$ cat src/rtl/rsa_pkg.sv
// Shared types and constants for the modular exponentiation engine.
package rsa_pkg;

    typedef enum logic [2:0] {
        ST_IDLE,
        ST_CHECK,
        ST_SQR,
        ST_SQR_W,
        ST_MUL,
        ST_MUL_W,
        ST_NEXT,
        ST_DONE
    } state_t;

    localparam int MODE_LEAKY = 0;
    localparam int MODE_CT    = 1;

    // Cycles of a constant-time run: CHECK + DONE plus one full bit slot per exponent bit.
    function automatic int ct_cycles(input int n_w, input int e_w);
        return 2 + e_w * (2 * n_w + 3);
    endfunction

    // Cycles of a leaky run: squares for every significant bit, multiplies only on set bits.
    function automatic int leaky_cycles(input int n_w, input int nb, input int pop);
        return 2 + nb * (n_w + 2) + pop * (n_w + 1);
    endfunction

endpackage

$ cat src/rtl/rsa_modmul.sv
// Interleaved MSB-first shift-add modular multiplier: p = a*b mod n in N_W cycles.
module rsa_modmul #(
    parameter int N_W = 16
) (
    input  logic           clk,
    input  logic           rst,
    input  logic           start,
    input  logic [N_W-1:0] a,
    input  logic [N_W-1:0] b,
    input  logic [N_W-1:0] n,
    output logic [N_W-1:0] p,
    output logic           done
);

    localparam int CNT_BITS = $clog2(N_W) + 1;

    logic [N_W-1:0]      a_reg;
    logic [N_W-1:0]      b_reg;
    logic [N_W-1:0]      n_reg;
    logic [N_W-1:0]      acc_reg;
    logic [CNT_BITS-1:0] cnt_reg;
    logic                run_reg;
    logic                done_reg;

    // One iteration: double modulo n, then add a modulo n when the current bit of b is set.
    // Both operands are below n, so a single conditional subtract suffices after each step.
    function automatic logic [N_W-1:0] mod_step(input logic [N_W-1:0] acc,
                                                 input logic [N_W-1:0] addend,
                                                 input logic [N_W-1:0] modulus,
                                                 input logic           bit_in);
        logic [N_W:0] dbl;
        logic [N_W:0] sum;
        dbl = {acc, 1'b0};
        if (dbl >= {1'b0, modulus}) dbl = dbl - {1'b0, modulus};
        sum = dbl;
        if (bit_in) begin
            sum = dbl + {1'b0, addend};
            if (sum >= {1'b0, modulus}) sum = sum - {1'b0, modulus};
        end
        return sum[N_W-1:0];
    endfunction

    // The start edge already performs the MSB step, so the last step lands in cycle N_W.
    always_ff @(posedge clk) begin
        if (rst) begin
            a_reg    <= '0;
            b_reg    <= '0;
            n_reg    <= '0;
            acc_reg  <= '0;
            cnt_reg  <= '0;
            run_reg  <= 1'b0;
            done_reg <= 1'b0;
        end else if (start) begin
            a_reg    <= a;
            n_reg    <= n;
            b_reg    <= {b[N_W-2:0], 1'b0};
            acc_reg  <= mod_step('0, a, n, b[N_W-1]);
            cnt_reg  <= CNT_BITS'(N_W - 1);
            run_reg  <= 1'b1;
            done_reg <= 1'b0;
        end else if (run_reg) begin
            acc_reg  <= mod_step(acc_reg, a_reg, n_reg, b_reg[N_W-1]);
            b_reg    <= {b_reg[N_W-2:0], 1'b0};
            cnt_reg  <= cnt_reg - 1'b1;
            run_reg  <= (cnt_reg != CNT_BITS'(1));
            done_reg <= (cnt_reg == CNT_BITS'(1));
        end else begin
            done_reg <= 1'b0;
        end
    end

    assign p    = acc_reg;
    assign done = done_reg;

endmodule

$ cat src/rtl/rsa_modexp_ct.sv
// Left-to-right square-and-multiply modular exponentiation with leaky or constant-time schedule.
module rsa_modexp_ct #(
    parameter int N_W        = 16,
    parameter int E_W        = 8,
    parameter int CONST_TIME = 0,
    parameter int CNT_W      = 16
) (
    input  logic             clk,
    input  logic             rst,
    input  logic             start,
    input  logic [N_W-1:0]   m,
    input  logic [E_W-1:0]   e,
    input  logic [N_W-1:0]   n,
    output logic [N_W-1:0]   c,
    output logic             finish,
    output logic             busy,
    output logic             err,
    output logic [CNT_W-1:0] cycles
);
    import rsa_pkg::*;

    localparam bit CT_MODE = (CONST_TIME == MODE_CT);
    localparam int IDX_W   = (E_W > 1) ? $clog2(E_W) : 1;

    state_t             state_reg, state_next;
    logic [N_W-1:0]     m_reg, n_reg;
    logic [E_W-1:0]     e_reg;
    logic [N_W-1:0]     r_reg, r_next;
    logic [N_W-1:0]     dummy_reg, dummy_next;
    logic [IDX_W-1:0]   idx_reg, idx_next;
    logic [IDX_W-1:0]   msb_idx;
    logic [N_W-1:0]     c_reg, c_next;
    logic               err_reg, err_next;
    logic [CNT_W-1:0]   cnt_reg, cnt_next;
    logic               mm_start, mm_done;
    logic [N_W-1:0]     mm_a, mm_b, mm_p;

    rsa_modmul #(.N_W(N_W)) u_modmul (
        .clk   (clk),
        .rst   (rst),
        .start (mm_start),
        .a     (mm_a),
        .b     (mm_b),
        .n     (n_reg),
        .p     (mm_p),
        .done  (mm_done)
    );

    // Highest set bit of the captured exponent (leaky schedule starts there).
    always_comb begin
        msb_idx = '0;
        for (int i = 0; i < E_W; i++) begin
            if (e_reg[i]) msb_idx = IDX_W'(i);
        end
    end

    // Next-state, datapath updates and multiplier requests.
    always_comb begin
        state_next = state_reg;
        r_next     = r_reg;
        dummy_next = dummy_reg;
        idx_next   = idx_reg;
        c_next     = c_reg;
        err_next   = err_reg;
        cnt_next   = cnt_reg;
        mm_start   = 1'b0;
        mm_a       = r_reg;
        mm_b       = r_reg;
        if (state_reg != ST_IDLE && state_reg != ST_DONE && cnt_reg != '1)
            cnt_next = cnt_reg + 1'b1;
        case (state_reg)
            ST_IDLE: begin
                if (start) begin
                    state_next = ST_CHECK;
                    cnt_next   = CNT_W'(1);
                end
            end
            ST_CHECK: begin
                if (n_reg < N_W'(2) || m_reg >= n_reg) begin
                    err_next   = 1'b1;
                    c_next     = '0;
                    state_next = ST_DONE;
                end else begin
                    r_next = N_W'(1);
                    if (CT_MODE) begin
                        idx_next   = IDX_W'(E_W - 1);
                        state_next = ST_SQR;
                    end else if (e_reg == '0) begin
                        err_next   = 1'b0;
                        c_next     = N_W'(1);
                        state_next = ST_DONE;
                    end else begin
                        idx_next   = msb_idx;
                        state_next = ST_SQR;
                    end
                end
            end
            ST_SQR: begin
                mm_start   = 1'b1;
                state_next = ST_SQR_W;
            end
            ST_SQR_W: begin
                if (mm_done) begin
                    r_next = mm_p;
                    if (CT_MODE || e_reg[idx_reg]) state_next = ST_MUL;
                    else                           state_next = ST_NEXT;
                end
            end
            ST_MUL: begin
                mm_start   = 1'b1;
                mm_b       = m_reg;
                state_next = ST_MUL_W;
            end
            ST_MUL_W: begin
                if (mm_done) begin
                    if (e_reg[idx_reg]) r_next     = mm_p;
                    else                dummy_next = mm_p;
                    state_next = ST_NEXT;
                end
            end
            ST_NEXT: begin
                if (idx_reg == '0) begin
                    c_next     = r_reg;
                    err_next   = 1'b0;
                    state_next = ST_DONE;
                end else begin
                    idx_next   = idx_reg - 1'b1;
                    state_next = ST_SQR;
                end
            end
            ST_DONE: state_next = ST_IDLE;
            default: state_next = ST_IDLE;
        endcase
    end

    // State register; operands are captured only when a start is accepted in IDLE.
    always_ff @(posedge clk) begin
        if (rst) begin
            state_reg <= ST_IDLE;
            m_reg     <= '0;
            e_reg     <= '0;
            n_reg     <= '0;
            r_reg     <= '0;
            dummy_reg <= '0;
            idx_reg   <= '0;
            c_reg     <= '0;
            err_reg   <= 1'b0;
            cnt_reg   <= '0;
        end else begin
            state_reg <= state_next;
            r_reg     <= r_next;
            dummy_reg <= dummy_next;
            idx_reg   <= idx_next;
            c_reg     <= c_next;
            err_reg   <= err_next;
            cnt_reg   <= cnt_next;
            if (state_reg == ST_IDLE && start) begin
                m_reg <= m;
                e_reg <= e;
                n_reg <= n;
            end
        end
    end

    assign c      = c_reg;
    assign err    = err_reg;
    assign cycles = cnt_reg;
    assign busy   = (state_reg != ST_IDLE);
    assign finish = (state_reg == ST_DONE);

    // A constant-time run must always report the same cycle count (unless it would saturate).
    ct_latency_a: assert property (@(posedge clk) disable iff (rst)
        (CT_MODE && finish && !err &&
         longint'(ct_cycles(N_W, E_W)) < (longint'(1) << CNT_W))
        |-> (longint'(cycles) == longint'(ct_cycles(N_W, E_W))));

endmodule

$ cat config.mk
export PLATFORM = ihp-sg13g2
export DESIGN_NAME = rsa_modexp_ct
export DESIGN_NICKNAME = d
export VERILOG_FILES = /design/src/rtl/rsa_pkg.sv /design/src/rtl/rsa_modmul.sv /design/src/rtl/rsa_modexp_ct.sv
export SDC_FILE = /design/constraint.sdc
export NUM_CORES = 1
export LEC_CHECK = 0
export BUFFER_PORTS_ARGS = -buffer_cell sg13g2_buf_2
export CAP_MARGIN = 20
export CORE_UTILIZATION = 60
export DETAILED_ROUTE_END_ITERATION = 7
export PLACE_DENSITY = 0.8
export SLEW_MARGIN = 20
export SYNTH_ARGS = -nofsm -noshare
export SYNTH_HDL_FRONTEND = slang
export SYNTH_SLANG_ARGS = --single-unit
$ cat constraint.sdc
create_clock -name clk -period 8 [get_ports clk]
set_input_delay 1.2 -clock clk [delete_from_list [all_inputs] [get_ports clk]]
set_output_delay 1.2 -clock clk [all_outputs]
set_load 0.02 [all_outputs]
==> run metrics, run 1 <==
status=finished, violations left; failing checks=max-fanout violations; Max IR drop VDD=3.15 mV; largest net degree at the start of global routing=17; synth top area cells=dfrbpq_1 (34%), nand2_1 (8.6%), a21oi_1 (8.0%); max-fanout violation count=1; crit-path max cell delay=0.33 ns; Pre-antenna DRT Iters=5; Max transition margin=80.1%; Max-Cap Viols=0; gr usage total=11.9%; Netlist Area Pre-Place=approximately 24,000 sq um; count leader, synth=nand2_1; Least-Margin Pin Slew=between 0.5 and 0.6 ns; critical hold path startpoint=c[14]; top cell type's share of synthesized area=34.2%; Horiz. Die Dim=234 microns; Post-CTS Setup Inserts=0; ratio of cells with drive above 1 in the final layout=just over 8%; Max clock buf depth=3; Final Max Slew Viols=0; maximum clock frequency=0.202 GHz; WS Path Type=register to register; final period utilization=between 60% and 70%; pwr/cell area=154 nW/um^2; multi-input logic area=13,100 sq um; DR iter-0 viols=947; WHS Path Cells=2; vias=12,600; Setup-failing EPs final=0; hold-fix buffer count after cts=0; Reg area=8080 sq um; Critical R2R Launch=u_modmul.n_reg[7]; switching share of total power=37.0%; Avg Inst Size Synth=13.4 sq um; Flop pwr share=34.7%; number of CTS-inserted buffers=a little under 50; #FFs+latches synth=165; Layout Cells excl Fill=1,972; Cell Area, Placed=24,300 sq um; reg2reg path depth=25; Worst Path Max Fanout=8; worst-skew pair later-pin latency=around 0.37 ns; Internal Power=2510 uW; min cycle time layout=4.95 ns; Hold/Removal Path Class=register to register; H-tree levels=5; final instance area=about 26,000 sq um; NetSw=approximately 1500 uW; port bufs=77; P&R area growth vs syn=9.05%; Critical Path AT=5.17 ns; vias per inst=roughly 6.4; GR Overflow Total=0; post_cts resized=0; initial antenna violation count=0; gpl congestion=0.545; setup_tns=0 ns; dominant cell type by area after synthesis=dfrbpq_1; fill cell total of the finished layout=between 2,000 and 2,500; Primary FF master, synth=dfrbpq_1; Ports=78; Hold EP=c[14]; clock power share=21.9%; clock skew=roughly 0.0069 ns; CTS tree=done; final WL=49,400 microns; DRC viols=0; Antenna diodes=0; dpl cells=roughly 1,900; Mapped Cells=1,767; final worst setup slack=3.05 ns; Setup crit start kind=register; starting density of the core=60.7%; vias in the first global route=12,200; CP endpoint kind=register; tapcells inserted=0; register area share after synthesis=34.2%; dpl hpwl=39,200 microns; CP startpoint=u_modmul.n_reg[7]; # nets final=2,012; logic gate share of total power=43.4%; Yosys warning total=1; Worst-path clk slew=~0.030 ns; reg2reg end=u_modmul.p[5]; Static Leak=between 0.9 and 1 uW; Yosys cell types=43; reg-to-reg slack, setup=just over 3 ns; Core ar.=39,000 sq um; Final Hold Viols=0; DP Worst Slack=roughly 3.2 ns; Routed WL per cell=25.0 microns; CP max stage cell=a221oi_1; RSZ-0062 raised after global routing=false; synth cell count leaders=nand2_1 (279), a21oi_1 (208), dfrbpq_1 (165); DIE HEIGHT=234 microns; Row Count=52; Worst Path Required=a little over 8 ns; clock root cell=buf_8; full die area=54,500 sq um; Clock Sinks=between 150 and 200; Routed Antenna Nets=0; first-pass GRT wire length=78,200 microns
metrics by stage:
step / hold slack (ns) / total power [uW] / utilization, %
2_1_floorplan: 0.288 / 2840 / -
3_3_place_gp: 0.284 / 3030 / 62.3
3_5_place_dp: 0.287 / 3070 / 62.3
4_1_cts: 0.299 / 3960 / 66.2
5_1_grt: 0.307 / 4210 / 66.2
6_report: 0.297 / 3980 / 66.2
critical path: cells and delay by family (launching register included):
kind | cells | cell delay, ns
buf+inv | 4 | 0.81
simple gates | 10 | 1.73
xor+xnor | 2 | 0.40
compound gates | 9 | 1.66
flops | 1 | 0.21
layout by cell type (no fill, tap or decap), types with 5 or more instances in the layout:
cell type  synthesis  final
nor4_1            20     20
nor2_1           148    148
buf_8             23     33
tiehi              1    165
a21oi_2           10     10
a21oi_1          208    208
xnor2_1           93     93
buf_2             15     77
or3_1              8      8
nor4_2             7      7
nand4_1           22     22
inv_1             66     71
or2_1             12     12
nand3b_1           8      8
nor2_2             5      5
buf_1            146    112
a21o_1            20     20
dfrbpq_1         165    165
o21ai_1           92     92
nand2b_1          51     51
nor3_1            35     35
mux2_1            25     25
a22oi_1           18     18
a221oi_1          42     42
and3_1            15     15
and4_1             9      9
buf_16             3     16
nand2_1          279    279
and2_1            38     38
nand3_1           71     71
xor2_1            32     32
nor2b_1           43     43
layout make-up:
class / instances / area share (%)
Timing Repair Buffer: 189 / 5.86
Clock inverter: 5 / 0.106
Clock buffer: 49 / 5.83
Inverter: 67 / 1.42
Tie cell: 165 / 4.64
Multi-Input combinational cell: 1332 / 50.8
Sequential cell: 165 / 31.3
logic make-up (layout without fill, tap and decap cells):
logic type	Yosys count	count (layout)	synth area share, %
AOI/OAI and AO/OA	392	392	16.7
xor gates and xnor gates	125	125	7.67
buffers and inverters	269	310	10.4
DFF	165	165	34.2
muxes	27	27	2.24
other	1	165	0.0307
and+or+nand+nor	788	788	28.8
worst max-delay path by stage:
stage                     to  slack [ns]  cells after the start
4_1_cts        u_modmul.p[5]        3.16                     25
5_1_grt        u_modmul.p[5]        2.61                     25
2_1_floorplan  u_modmul.p[0]        4.52                     29
3_5_place_dp   u_modmul.p[5]        3.19                     25
3_3_place_gp   u_modmul.p[5]        3.42                     26
6_report       u_modmul.p[5]        3.05                     25
metal layers:
metal / wire length [microns] / track usage (%)
Metal5: 368 / 0.248
Metal3: 21200 / 18.5
Metal4: 3320 / 0.255
Metal2: 24500 / 30.0
power by group through the flow:
stage / sequential [uW] / clock, uW / combinational (uW)
5_1_grt: 1390 / 915 / 1900
3_3_place_gp: 1380 / 0 / 1650
2_1_floorplan: 1320 / 0 / 1520
6_report: 1380 / 871 / 1730
3_5_place_dp: 1390 / 0 / 1680
4_1_cts: 1380 / 878 / 1700
Note: power is estimated with default switching activity, not from simulation.
==> run 2, diff against run 1 <==
==> constraint.sdc (replaced) <==
create_clock -name clk -period 5.01 [get_ports clk]
set_input_delay 0.7515 -clock clk [delete_from_list [all_inputs] [get_ports clk]]
set_output_delay 0.7515 -clock clk [all_outputs]
set_load 0.02 [all_outputs]
==> run metrics, run 2 (same netlist as run 1, synthesis figures left out) <==
clock skew=0.00860 ns (+0.00166 ns); starting density of the core=60.7% (unchanged); Layout Cells excl Fill=1,981 (+0.46%); Setup-failing EPs final=0 (unchanged); final WL=50,000 microns (+1.3%); hold-fix buffer count after cts=0 (unchanged); Horiz. Die Dim=234 microns (unchanged); Max clock buf depth=3 (unchanged); number of CTS-inserted buffers=49 (unchanged); Worst Path Max Fanout=8 (unchanged); Routed WL per cell=25.2 microns (+0.80%); Hold/Removal Path Class=register to register; multi-input logic area=13,100 sq um (about the same); Core ar.=39,000 sq um (unchanged); WS Path Type=register to register; final period utilization=94.9% (+33 points); tapcells inserted=0 (unchanged); final worst setup slack=0.255 ns (-2.79 ns); CP endpoint kind=register; vias=12,500 (-0.96%); dpl cells=1,919 (+0.052%); Worst Path Required=5.22 ns (-3.00 ns); reg2reg end=u_modmul.p[2]; port bufs=77 (unchanged); gpl congestion=0.540 (-0.77%); DR iter-0 viols=1,056 (+12%); gr usage total=12.1% (+0.12 points); Hold EP=c[8]; H-tree levels=5 (unchanged); Routed Antenna Nets=0 (unchanged); min cycle time layout=4.76 ns (-0.197 ns); Setup crit start kind=register; Clock Sinks=165 (unchanged); Worst-path clk slew=0.03 ns (about the same); Pre-antenna DRT Iters=5 (unchanged); Antenna diodes=0 (unchanged); CTS tree=done; pwr/cell area=248 nW/um^2 (+61%); setup_tns=0 ns (unchanged); Max IR drop VDD=3.50 mV (+11%); DIE HEIGHT=234 microns (unchanged); Max-Cap Viols=0 (unchanged); worst-skew pair later-pin latency=0.37 ns (about the same); GR Overflow Total=0 (unchanged); Min Hold Slack=0.295 ns (-0.00196 ns); Final Hold Viols=0 (unchanged); Ports=78 (unchanged); Reg area=8080 sq um (unchanged); Critical R2R Launch=u_modmul.n_reg[8]; Static Leak=0.941 uW (-0.10%); Critical Path AT=4.96 ns (-0.21 ns); # nets final=2,021 (+0.45%); most common cell after layout, fill and taps aside=nand2_1; most frequent cells in the layout=nand2_1 (279), a21oi_1 (208), dfrbpq_1 (165), tiehi (165), nor2_1 (148); largest net degree at the start of global routing=17 (unchanged); reg2reg path depth=27 (+8.0%); critical hold path startpoint=c[8]; P&R area growth vs syn=9.41%; dpl hpwl=39,300 microns (+0.38%); fill cell total of the finished layout=1,997 (-1.7%); vias in the first global route=12,300 (+0.34%); first-pass GRT wire length=79,400 microns (+1.5%); Row Count=52 (unchanged); status=finished, violations left; ratio of cells with drive above 1 in the final layout=8.48% (+0.16 points); Least-Margin Pin Slew=0.524 ns (+0.0239 ns); vias per inst=6.29 (-1.4%); reg-to-reg slack, setup=0.25 ns (-2.79 ns); failing checks=max-fanout violations; WHS Path Cells=2 (unchanged); max-fanout violation count=1 (unchanged); DP Worst Slack=0.157 ns (-3.03 ns); Final Max Slew Viols=0 (unchanged); DRC viols=0 (unchanged); Max transition margin=79.1% (-0.95 points); maximum clock frequency=0.210 GHz (+4.1%); initial antenna violation count=0 (unchanged); full die area=54,500 sq um (unchanged); clock root cell=buf_8
==> run 2: layout make-up <==
class                           count  area share [%]
Sequential cell                   165            31.2
Tie cell                          165            4.63
Inverter                           67            1.42
Multi-Input combinational cell   1332            50.7
Clock inverter                      5           0.105
Timing Repair Buffer              198            6.14
Clock buffer                       49            5.81
==> run 2: how the worst max path moves through the flow <==
stage | startpoint | endpoint | slack, ns
floorplan | u_modmul.p[9] | u_modmul.p[0] | 1.53
global placement | u_modmul.n_reg[8] | u_modmul.p[5] | 0.43
detailed placement | u_modmul.n_reg[8] | u_modmul.p[5] | 0.16
CTS | u_modmul.n_reg[8] | u_modmul.p[2] | 0.13
global route | u_modmul.n_reg[8] | u_modmul.p[5] | -0.06
finish | u_modmul.n_reg[8] | u_modmul.p[2] | 0.25
==> run 2: report_power, final <==
group,switching [uW],internal [uW]
sequential,172,2040
clock,457,950
combinational,1770,1030
==> run 2: layer usage <==
metal	GRT usage [%]	routed length [microns]	up-vias
Metal5	0.0701	76	-
Metal4	0.543	3300	2
Metal3	19.0	21900	510
Metal2	29.9	24700	5652
Metal1	-	-	6298
==> run 2: timing repair <==
item | 4_1_cts | 5_1_grt
setup buffers | 0 | 8
setup endpoints to repair | 0 | 15
gates resized for setup | 0 | 1
==> run 2: per-stage QoR <==
step           utilization (%)  power, uW  area (sq um)
5_1_grt                   66.4       6770         25900
6_report                  66.4       6420         25900
3_5_place_dp              62.3       4920         24300
3_3_place_gp              62.3       4850         24300
2_1_floorplan                -       4530         24800
4_1_cts                   66.2       6350         25800
==> run 2: critical path, cell delays in order, from the launching register on <==
cell      delay, ns
dfrbpq_1       0.18
buf_1          0.20
xnor2_1        0.14
nand4_1        0.28
a221oi_1       0.28
o21ai_1        0.14
and3_1         0.14
buf_1          0.15
o21ai_1        0.18
and2_1         0.14
nand3_1        0.16
a221oi_1       0.34
xnor2_1        0.17
buf_2          0.14
a21oi_1        0.08
a221oi_1       0.17
buf_2          0.15
a21o_2         0.11
nand4_1        0.19
and4_1         0.17
nor4_1         0.16
o21ai_1        0.15
nand4_1        0.09
buf_4          0.12
buf_1          0.16
nand2_1        0.10
xor2_1         0.13
a221oi_1       0.18
